$ cat src/rtl/mux_scan_n_pkg.sv
// mux_scan_n_pkg
// Shared definitions for the registered N-channel multiplexer and its
// scan counter.
//   state_t          : controller states, ST_MANUAL = 1'b0, ST_SCAN = 1'b1
//   N_DEF/W_DEF/...  : default parameter values used by both modules
//   cnt_width()      : width of a counter that counts 0..n-1, never below 1
package mux_scan_n_pkg;

    typedef enum logic {
        ST_MANUAL = 1'b0,
        ST_SCAN   = 1'b1
    } state_t;

    localparam int N_DEF     = 4;
    localparam int W_DEF     = 8;
    localparam int DWELL_DEF = 4;

    function automatic int cnt_width(input int n);
        return (n > 1) ? $clog2(n) : 1;
    endfunction

endpackage

$ cat src/rtl/mux_scan_ctr.sv
// mux_scan_ctr
// Dwell / channel counter for the auto-scan mode of mux_scan_n.
// Ports:
//   clk      in   rising-edge clock
//   rst_n    in   synchronous active-low reset
//   clr      in   restart the scan at channel 0, dwell 0 (this cycle's value)
//   en       in   advance by one enabled scan beat
//   chan_cnt out  channel to present on this beat (already reflects clr)
//   wrap     out  registered pulse on the last beat of channel N-1
module mux_scan_ctr
    import mux_scan_n_pkg::*;
#(
    parameter int N     = N_DEF,
    parameter int DWELL = DWELL_DEF
) (
    input  logic                 clk,
    input  logic                 rst_n,
    input  logic                 clr,
    input  logic                 en,
    output logic [$clog2(N)-1:0] chan_cnt,
    output logic                 wrap
);

    localparam int SW = $clog2(N);
    localparam int DW = cnt_width(DWELL);

    logic [SW-1:0] chan_reg, chan_next, chan_base;
    logic [DW-1:0] dwell_reg, dwell_next, dwell_base;
    logic          wrap_reg, wrap_next;

    // clr takes effect on the same cycle: the beat presented on the
    // entry edge is channel 0, and counting continues from there.
    always_comb begin
        chan_base  = clr ? '0 : chan_reg;
        dwell_base = clr ? '0 : dwell_reg;
        chan_next  = chan_base;
        dwell_next = dwell_base;
        wrap_next  = 1'b0;
        if (en) begin
            if (dwell_base == DW'(DWELL - 1)) begin
                dwell_next = '0;
                if (chan_base == SW'(N - 1)) begin
                    chan_next = '0;
                    wrap_next = 1'b1;
                end else begin
                    chan_next = chan_base + SW'(1);
                end
            end else begin
                dwell_next = dwell_base + DW'(1);
            end
        end
    end

    always_ff @(posedge clk) begin
        if (!rst_n) begin
            chan_reg  <= '0;
            dwell_reg <= '0;
            wrap_reg  <= 1'b0;
        end else begin
            chan_reg  <= chan_next;
            dwell_reg <= dwell_next;
            wrap_reg  <= wrap_next;
        end
    end

    assign chan_cnt = chan_base;
    assign wrap     = wrap_reg;

endmodule

$ cat src/rtl/mux_scan_n.sv
// mux_scan_n
// Registered N-channel, W-bit multiplexer with enable, valid flag, channel
// echo and an optional auto-scan mode (macro MUX_SCAN_N_SCAN_EN). Without
// the macro the block is manual-only, mode is ignored and wrap is 0.
// Ports:
//   clk    in   rising-edge clock
//   rst_n  in   synchronous active-low reset
//   en     in   update / advance enable
//   mode   in   0 = manual select, 1 = auto-scan
//   sel    in   manual channel select
//   din    in   packed channels, channel k at din[k*W +: W]
//   dout   out  registered selected data
//   ch     out  index of the channel on dout
//   valid  out  dout/ch updated from a legal channel this cycle
//   wrap   out  pulse on the last beat of channel N-1 in scan mode
module mux_scan_n
    import mux_scan_n_pkg::*;
#(
    parameter int N     = N_DEF,
    parameter int W     = W_DEF,
    parameter int DWELL = DWELL_DEF
) (
    input  logic                 clk,
    input  logic                 rst_n,
    input  logic                 en,
    input  logic                 mode,
    input  logic [$clog2(N)-1:0] sel,
    input  logic [N*W-1:0]       din,
    output logic [W-1:0]         dout,
    output logic [$clog2(N)-1:0] ch,
    output logic                 valid,
    output logic                 wrap
);

    localparam int SW = $clog2(N);

    logic [W-1:0]  chan_data [N];
    logic          sel_legal;
    logic          scan_active;
    logic [SW-1:0] scan_ch;

    logic [W-1:0]  dout_reg, dout_next;
    logic [SW-1:0] ch_reg, ch_next;
    logic          valid_reg, valid_next;

    generate
        for (genvar gi = 0; gi < N; gi++) begin : g_unpack
            assign chan_data[gi] = din[gi*W +: W];
        end
    endgenerate

    // Only matters for non-power-of-two N, where sel can name a missing channel.
    assign sel_legal = (32'(sel) < N);

`ifdef MUX_SCAN_N_SCAN_EN
    state_t state_reg, state_next;
    logic   ctr_clr, ctr_en, wrap_int;

    always_ff @(posedge clk) begin
        if (!rst_n) begin
            state_reg <= ST_MANUAL;
        end else begin
            state_reg <= state_next;
        end
    end

    always_comb begin
        state_next = ST_MANUAL;
        if (mode) begin
            state_next = ST_SCAN;
        end
    end

    // Mode changes act on the same edge, so the data path follows the
    // next state rather than the registered one.
    assign scan_active = (state_next == ST_SCAN);
    assign ctr_clr     = (state_reg == ST_MANUAL) && scan_active;
    assign ctr_en      = en && scan_active;

    mux_scan_ctr #(
        .N     (N),
        .DWELL (DWELL)
    ) u_ctr (
        .clk      (clk),
        .rst_n    (rst_n),
        .clr      (ctr_clr),
        .en       (ctr_en),
        .chan_cnt (scan_ch),
        .wrap     (wrap_int)
    );

    assign wrap = wrap_int;
`else
    logic unused_cfg;

    assign scan_active = 1'b0;
    assign scan_ch     = '0;
    assign wrap        = 1'b0;
    assign unused_cfg  = mode ^ (DWELL > 0);
`endif

    always_comb begin
        dout_next  = dout_reg;
        ch_next    = ch_reg;
        valid_next = 1'b0;
        if (en) begin
            if (scan_active) begin
                dout_next  = chan_data[scan_ch];
                ch_next    = scan_ch;
                valid_next = 1'b1;
            end else if (sel_legal) begin
                dout_next  = chan_data[sel];
                ch_next    = sel;
                valid_next = 1'b1;
            end else begin
                dout_next  = '0;
            end
        end
    end

    always_ff @(posedge clk) begin
        if (!rst_n) begin
            dout_reg  <= '0;
            ch_reg    <= '0;
            valid_reg <= 1'b0;
        end else begin
            dout_reg  <= dout_next;
            ch_reg    <= ch_next;
            valid_reg <= valid_next;
        end
    end

    assign dout  = dout_reg;
    assign ch    = ch_reg;
    assign valid = valid_reg;

endmodule

$ cat config.mk
export PLATFORM = ihp-sg13g2
export DESIGN_NAME = mux_scan_n
export DESIGN_NICKNAME = d
export VERILOG_FILES = /design/src/rtl/mux_scan_n_pkg.sv /design/src/rtl/mux_scan_ctr.sv /design/src/rtl/mux_scan_n.sv
export SDC_FILE = /design/constraint.sdc
export NUM_CORES = 1
export LEC_CHECK = 0
export ABC_AREA = 1
export BUFFER_PORTS_ARGS = -buffer_cell sg13g2_buf_4
export CAP_MARGIN = 20
export CELL_PAD_IN_SITES_DETAIL_PLACEMENT = 1
export CELL_PAD_IN_SITES_GLOBAL_PLACEMENT = 2
export CORE_MARGIN = 30
export CORE_UTILIZATION = 26
export DETAILED_ROUTE_END_ITERATION = 8
export PLACE_DENSITY = 0.78
export SETUP_SLACK_MARGIN = 0.15
export SYNTH_ARGS = -nofsm -noshare
export SYNTH_HDL_FRONTEND = slang
export SYNTH_SLANG_ARGS = --single-unit
export TNS_END_PERCENT = 20
$ cat constraint.sdc
create_clock -name clk -period 0.8 [get_ports clk]
set_input_delay 0.08 -clock clk [delete_from_list [all_inputs] [get_ports clk]]
set_output_delay 0.08 -clock clk [all_outputs]
set_load 0.02 [all_outputs]
Word level (Yosys, flattened, before mapping)
Cells that the tools add are included.
Cells by class
  magnitude comparators: 1
  mux-type cells: 4
  bitwise operators: 1
Operator list (number)
  $bmux 8 s2: 1
  $mux 8: 2
  $ge 3x3->1 const B: 1
  $not 2->3: 1
  $mux 1: 1
Word-level totals
  register bits after elaboration: 11
  input bits: 38
  logic and storage cells: 9

Logic depth before layout (Yosys ltp)
Gate-level depths: netlist of the first run.
  depth in word-level cells: 4
  mapped depth: 7
  depth with buffers taken out: 5

Worst setup path before layout of the first run
No wires, ideal clock.
  path type: reg-to-reg
  start: reg, netlist name dout[5]
  end: reg dout_reg[5], in the netlist dout[5]
  arrival: 0.416 ns
  setup slack: 0.264 ns
  stages on the path, launching flop included: 4
  path buffers: 0
  clock period less this slack: 0.536 ns
  cells stage by stage: dfrbpq_1 o21ai_1 nand2b_1 nor2b_1
RTL lines
  to (signal assigned): RTL line mux_scan_n.sv:127  | dout_reg <= dout_next;
  to (decl): RTL line mux_scan_n.sv:42  | logic [W-1:0] dout_reg, dout_next;

Worst setup path after layout of the first run
  start: reg ch_reg[0], in the netlist ch[0]
  end: out ch[0]
RTL lines
  from (decl): RTL line mux_scan_n.sv:43  | logic [SW-1:0] ch_reg, ch_next;
  from (signal assigned): RTL line mux_scan_n.sv:128  | ch_reg <= ch_next;
  to (decl): RTL line mux_scan_n.sv:30  | output logic [$clog2(N)-1:0] ch,
No word-level cell between the ends.

==> flow_summary.ini, run 1 <==
[yosys]
synthTopCellsByArea = dfrbpq_1, nand2_1, nand3_1, buf_16, o21ai_1
yosys_warnings = 1
yosysUniqueCellTypes = 20
synth_top_area_frac = 0.378
ys_seq_area_frac = 0.378
synth_ff_type = dfrbpq_1
syn_area_mm2 = 0.00143
synth_largest_area_cell = dfrbpq_1
syn_inst = 102
synth-seq-cells = 11
syn_area_per_cell_um2 = 14.0

[run]
maxCapViolCount = 0

[route]
via_count = 841
wl_metal2_mm = 1.88
metal3WireLength_mm = 2.51
drc = 0
drt_pass1_iterations = 4
via_per_inst = 5.13
wl_metal4_um = 85
drt-initial-drc-count = 27
wl_per_cell_um = 27.3
drt_wl_total_mm = 4.47
drtAntennaViolNets = 0

[clock_tree]
cts_sinks = 11
numCtsBuffers = 3
clock-root-buffer = buf_4
hold_buffers = 0
ctsHtreeMaxLevel = 1
cts_buffer_depth = 2
clock_latency_ns = 0.17
cts_tree = built
cts_resized = 0
cts.clk_slew.worst_paths_ns = 0.05
postCtsSetupRepairBufs = 0

[floorplan]
dieArea_mm2 = 0.0180
fp.dieW_um = 134
taps = 0
die_h_um = 134
start_util = 0.270
num_rows = 19
pin_count = 50
coreArea_mm2 = 0.00527

[min_path]
hp-class = in -> reg

[sta]
hold_viol = 0
finalCriticalPeriod_ns = 0.571
setup_tns_ns = 0
worst_slack_ns = 0.229
worst_hold_slack_ns = 0.0797
slew_viol_final = 0
fin_crit_sh = 0.713
fanout_violations = 0
grt_setup_unrepaired = no
maxSlewHeadroom = 0.946
worst_pin_slew_ns = 0.135
max_freq_mhz = 1750
finClkSkew_ns = 0
finalSetupViolCount = 0

[setup_path]
path_cells = buf_4
end_kind = output pin
startpoint_type = flop
path_delay_family = flip-flops
slowest_delay_ns = 0.20
cpMaxStageDelayCell = dfrbpq_1
crit_arrival_ns = 0.49
crit_type = reg -> out
crit_buf_inv = 1
cp_max_fo = 2
worstPathRequired_ns = 0.72

[global_route]
grt_use_total = 0.0346
grt_overflow_total = 0
grt_pass1_wl_mm = 6.66
grt_max_degree = 9
grt_pass1_vias = 983
grt_antenna_before_repair = 0

[outcome]
status = finished, final reports clean

[placement]
port_buffers = 47
place_ws_ns = 0.0739
dp_hpwl_mm = 3.97
gp_routability_congestion = 0.556

[final_layout]
antenna_cells = 0
nFillCells = 404
drive_gt1_frac = 0.378
largest_register_ffs = 8
area_growth_pct = 49.1
nNetsFinal = 203

[power_and_ir_drop]
leakagePower_nw = 196
power.density_mw_per_mm2 = 643
irDropWorstVdd_mv = 1.24
==> kinds of logic after synthesis <==
logic type      Yosys count  share of synthesized area
compound gates           18                      0.115
other cells               2                     0.0102
simple gates             60                      0.351
buf+inv                  11                      0.146
flops                    11                      0.378
==> final cells by class <==
type	instances	area, µm²	share of cell area
Inverter	3	30.8	0.0145
Timing Repair Buffer	56	757	0.356
Clock inverter	1	5.44	0.00256
Tie cell	12	87.1	0.0410
Multi-Input combinational cell	78	664	0.312
Sequential cell	11	539	0.253
Clock buffer	3	43.5	0.0205
==> path summary, 6_finish.rpt <==
path / from / endpoint / slack, ns / depth (start not counted)
worst max-delay path: ch[0] / ch[0] / 0.23 / 1
worst max register to register: dout[5] / dout[5] / 0.28 / 3
worst min-delay path: rst_n / valid / 0.08 / 3
worst min register to register: ch[1] / ch[1] / 0.33 / 2
==> layout by cell type (no fill, tap or decap), types with 2 or more instances in the layout <==
| cell type | count |
|---|---|
| a21oi_1 | 8 |
| buf_1 | 7 |
| buf_4 | 51 |
| dfrbpq_1 | 11 |
| inv_1 | 2 |
| nand2_1 | 32 |
| nand2_2 | 8 |
| nand3_1 | 15 |
| nor2b_1 | 2 |
| o21ai_1 | 10 |
| tiehi | 11 |
==> cell usage after synthesis, types with 2 or more instances <==
master,n
dfrbpq_1,11
nand2_1,32
buf_8,2
nand3_1,15
o21ai_1,10
a21oi_1,8
nor2b_1,2
buf_2,2
buf_16,2
nand2_2,8
==> through the flow <==
| step | util | power (mW) | cells | instance area, µm² |
|---|---|---|---|---|
| global placement | 0.394 | 1.11 | 160 | 2080 |
| CTS | 0.403 | 1.38 | 164 | 2130 |
| detailed placement | 0.394 | 1.11 | 160 | 2080 |
| floorplan | - | 0.961 | 112 | 1500 |
| global route | 0.403 | 1.43 | 164 | 2130 |
| finish | 0.403 | 1.37 | 164 | 2130 |
==> metal layers <==
layer / GRT usage / part of all wire / vias up
Metal1: - / - / 457
Metal2: 0.0685 / 0.42 / 365
Metal3: 0.0687 / 0.56 / 19
Metal4: 0.000767 / 0.019 / 0
Metal5: 0 / 0 / -
==> power by group <==
part           switching [mW]  internal [mW]  total (mW)
sequential             0.0137          0.785       0.799
clock                   0.125          0.142       0.267
combinational           0.135          0.166       0.301
Power figures use the tool's default switching activity.
==> run 2, diff against run 1 <==
--- a/config.mk
+++ b/config.mk
@@ -5,15 +5,15 @@
 export SDC_FILE = /design/constraint.sdc
 export NUM_CORES = 1
 export LEC_CHECK = 0
-export ABC_AREA = 1
+export ABC_AREA = 0
 export BUFFER_PORTS_ARGS = -buffer_cell sg13g2_buf_4
 export CAP_MARGIN = 20
 export CELL_PAD_IN_SITES_DETAIL_PLACEMENT = 1
 export CELL_PAD_IN_SITES_GLOBAL_PLACEMENT = 2
 export CORE_MARGIN = 30
-export CORE_UTILIZATION = 26
+export CORE_UTILIZATION = 27
 export DETAILED_ROUTE_END_ITERATION = 8
-export PLACE_DENSITY = 0.78
+export PLACE_DENSITY = 0.76
 export SETUP_SLACK_MARGIN = 0.15
 export SYNTH_ARGS = -nofsm -noshare
 export SYNTH_HDL_FRONTEND = slang
==> flow_summary.ini, run 2 <==
[yosys]
syn_area_per_cell_um2 = 25.9
synthMuxAreaShare = 0.400
syn_area_mm2 = 0.00122
synth-simple-area-share = 0.0818
ys_seq_area_frac = 0.442
synth_xor_area_frac = 0
synth_comb_area_leader = multiplexers
yosys_warnings = 1
synth_top_area_frac = 0.442
synth-seq-cells = 11
yosysUniqueCellTypes = 10
syn_inst = 47
synth_ff_type = dfrbpq_1
synthTopCellsByCount = and2_1, dfrbpq_1, mux2_1
synthTopCellsByArea = dfrbpq_1, mux4_1, mux2_1, and2_1, buf_16
synth_largest_area_cell = dfrbpq_1
synth_compound_area_frac = 0

[clock_tree]
postCtsSetupRepairBufs = 0
clock_latency_ns = 0.16
ctsHtreeMaxLevel = 1
numCtsBuffers = 3
cts_sinks = 11
cts.clk_slew.worst_paths_ns = 0.06
clock-root-buffer = buf_2
cts_buffer_depth = 2
hold_buffers = 0
cts_tree = built
cts_resized = 0

[route]
drt-initial-drc-count = 15
drtAntennaViolNets = 0
drt_wl_total_mm = 3.70
via_count = 469
wl_per_cell_um = 33.9
drc = 0
via_per_inst = 4.30
drt_pass1_iterations = 2

[global_route]
grt_pass1_vias = 621
grt_use_total = 0.0330
grt_max_degree = 9
grt_pass1_wl_mm = 5.25
grt_overflow_total = 0
grt_antenna_before_repair = 0

[setup_path]
cpMaxStageDelayCell = mux4_1
worstPathRequired_ns = 0.86
slowest_delay_ns = 0.22
crit_type = in -> reg
crit_arrival_ns = 0.66
path_cells = buf_4, buf_8, mux4_1, mux2_1, and2_1
end_kind = flop
cp_max_fo = 5
startpoint_type = primary input

[final_layout]
nNetsFinal = 148
stdcell_count = 109
nFillCells = 284
largest_register_ffs = 8
final_cell_mix = buf_4, and2_1, dfrbpq_1, tiehi, mux2_1
layout_commonest_cell = buf_4
final_core_util = 0.472
drive_gt1_frac = 0.505
area_growth_pct = 65.9
antenna_cells = 0

[power_and_ir_drop]
pwr-share-comb = 0.243
finalPower_mw = 1.30
irDropWorstVdd_mv = 3.92
leakagePower_nw = 151
p_switching_mw = 0.224
pwr-share-seq = 0.609
power.density_mw_per_mm2 = 645
pwr-share-clk = 0.148
p_int_mw = 1.08
p_sw_frac = 0.172

[sta]
max_freq_mhz = 1670
finalCriticalPeriod_ns = 0.598
finalSetupViolCount = 0
fanout_violations = 0
maxSlewHeadroom = 0.963
setup_tns_ns = 0
hold_viol = 0
grt_setup_unrepaired = no
slew_viol_final = 0
finClkSkew_ns = 0
worst_pin_slew_ns = 0.0916
fin_crit_sh = 0.748

[floorplan]
fp.dieW_um = 127
pin_count = 50
taps = 0
num_rows = 17
start_util = 0.284
die_h_um = 127
dieArea_mm2 = 0.0162
coreArea_mm2 = 0.00429

[outcome]
status = finished, final reports clean

[run]
maxCapViolCount = 0

[min_path]
hp-class = in -> reg

[placement]
dp.cells = 105
port_buffers = 47
gp_routability_congestion = 0.569
dp_hpwl_mm = 3.36
[run 2: logic make-up after synthesis]
logic type,count (synthesis)
multiplexers,18
other,2
flip-flops,11
AND/OR/NAND/NOR,11
buffers and inverters,5
[run 2: cell type report]
type / instances / area (µm²) / area share
clock inverters: 1 / 5.44 / 0.00269
repair buffers: 53 / 777 / 0.384
tie cells: 12 / 87.1 / 0.0430
flip-flops and latches: 11 / 539 / 0.266
clock buffers: 3 / 27.2 / 0.0135
multi-input cells: 29 / 588 / 0.291
[run 2: metrics by stage]
| step | hold WS, ns | instance area, µm² | worst slack [ns] |
|---|---|---|---|
| floorplan | 0.171 | 1290 | 0.151 |
| global placement | 0.259 | 1990 | 0.0175 |
| detailed placement | 0.259 | 1990 | 0.0180 |
| CTS | 0.0718 | 2020 | 0.206 |
| global route | 0.0674 | 2020 | 0.186 |
| finish | 0.0805 | 2020 | 0.202 |
[run 2: worst paths after layout]
kind	startpoint	endpoint	slack [ns]	depth (start not counted)
setup / recovery	sel[0]	dout[5]	0.20	5
hold / removal	rst_n	dout[7]	0.08	2
setup reg to reg	ch[0]	ch[0]	0.30	2
hold reg to reg	dout[7]	dout[7]	0.40	2
[run 2: critical path: cells and delay by family]
family,cells,cell delay [ns]
muxes,2,0.33
buffers and inverters,2,0.17
and+or+nand+nor,1,0.07
[run 2: power groups by stage]
stage                     registers (mW)  logic (mW)  clock network, mW
after CTS                          0.794       0.324              0.210
after global placement             0.808       0.320                  0
after global routing               0.795       0.341              0.224
after floorplan                    0.826       0.136                  0
after detailed placement           0.809       0.324                  0
final                              0.794       0.318              0.193
[run 2: layer usage]
metal	GRT usage	up-vias	wire length [µm]
Metal5	0	-	0
Metal4	0	0	0
Metal3	0.0512	0	1620
Metal2	0.0846	171	2080
Metal1	-	298	-
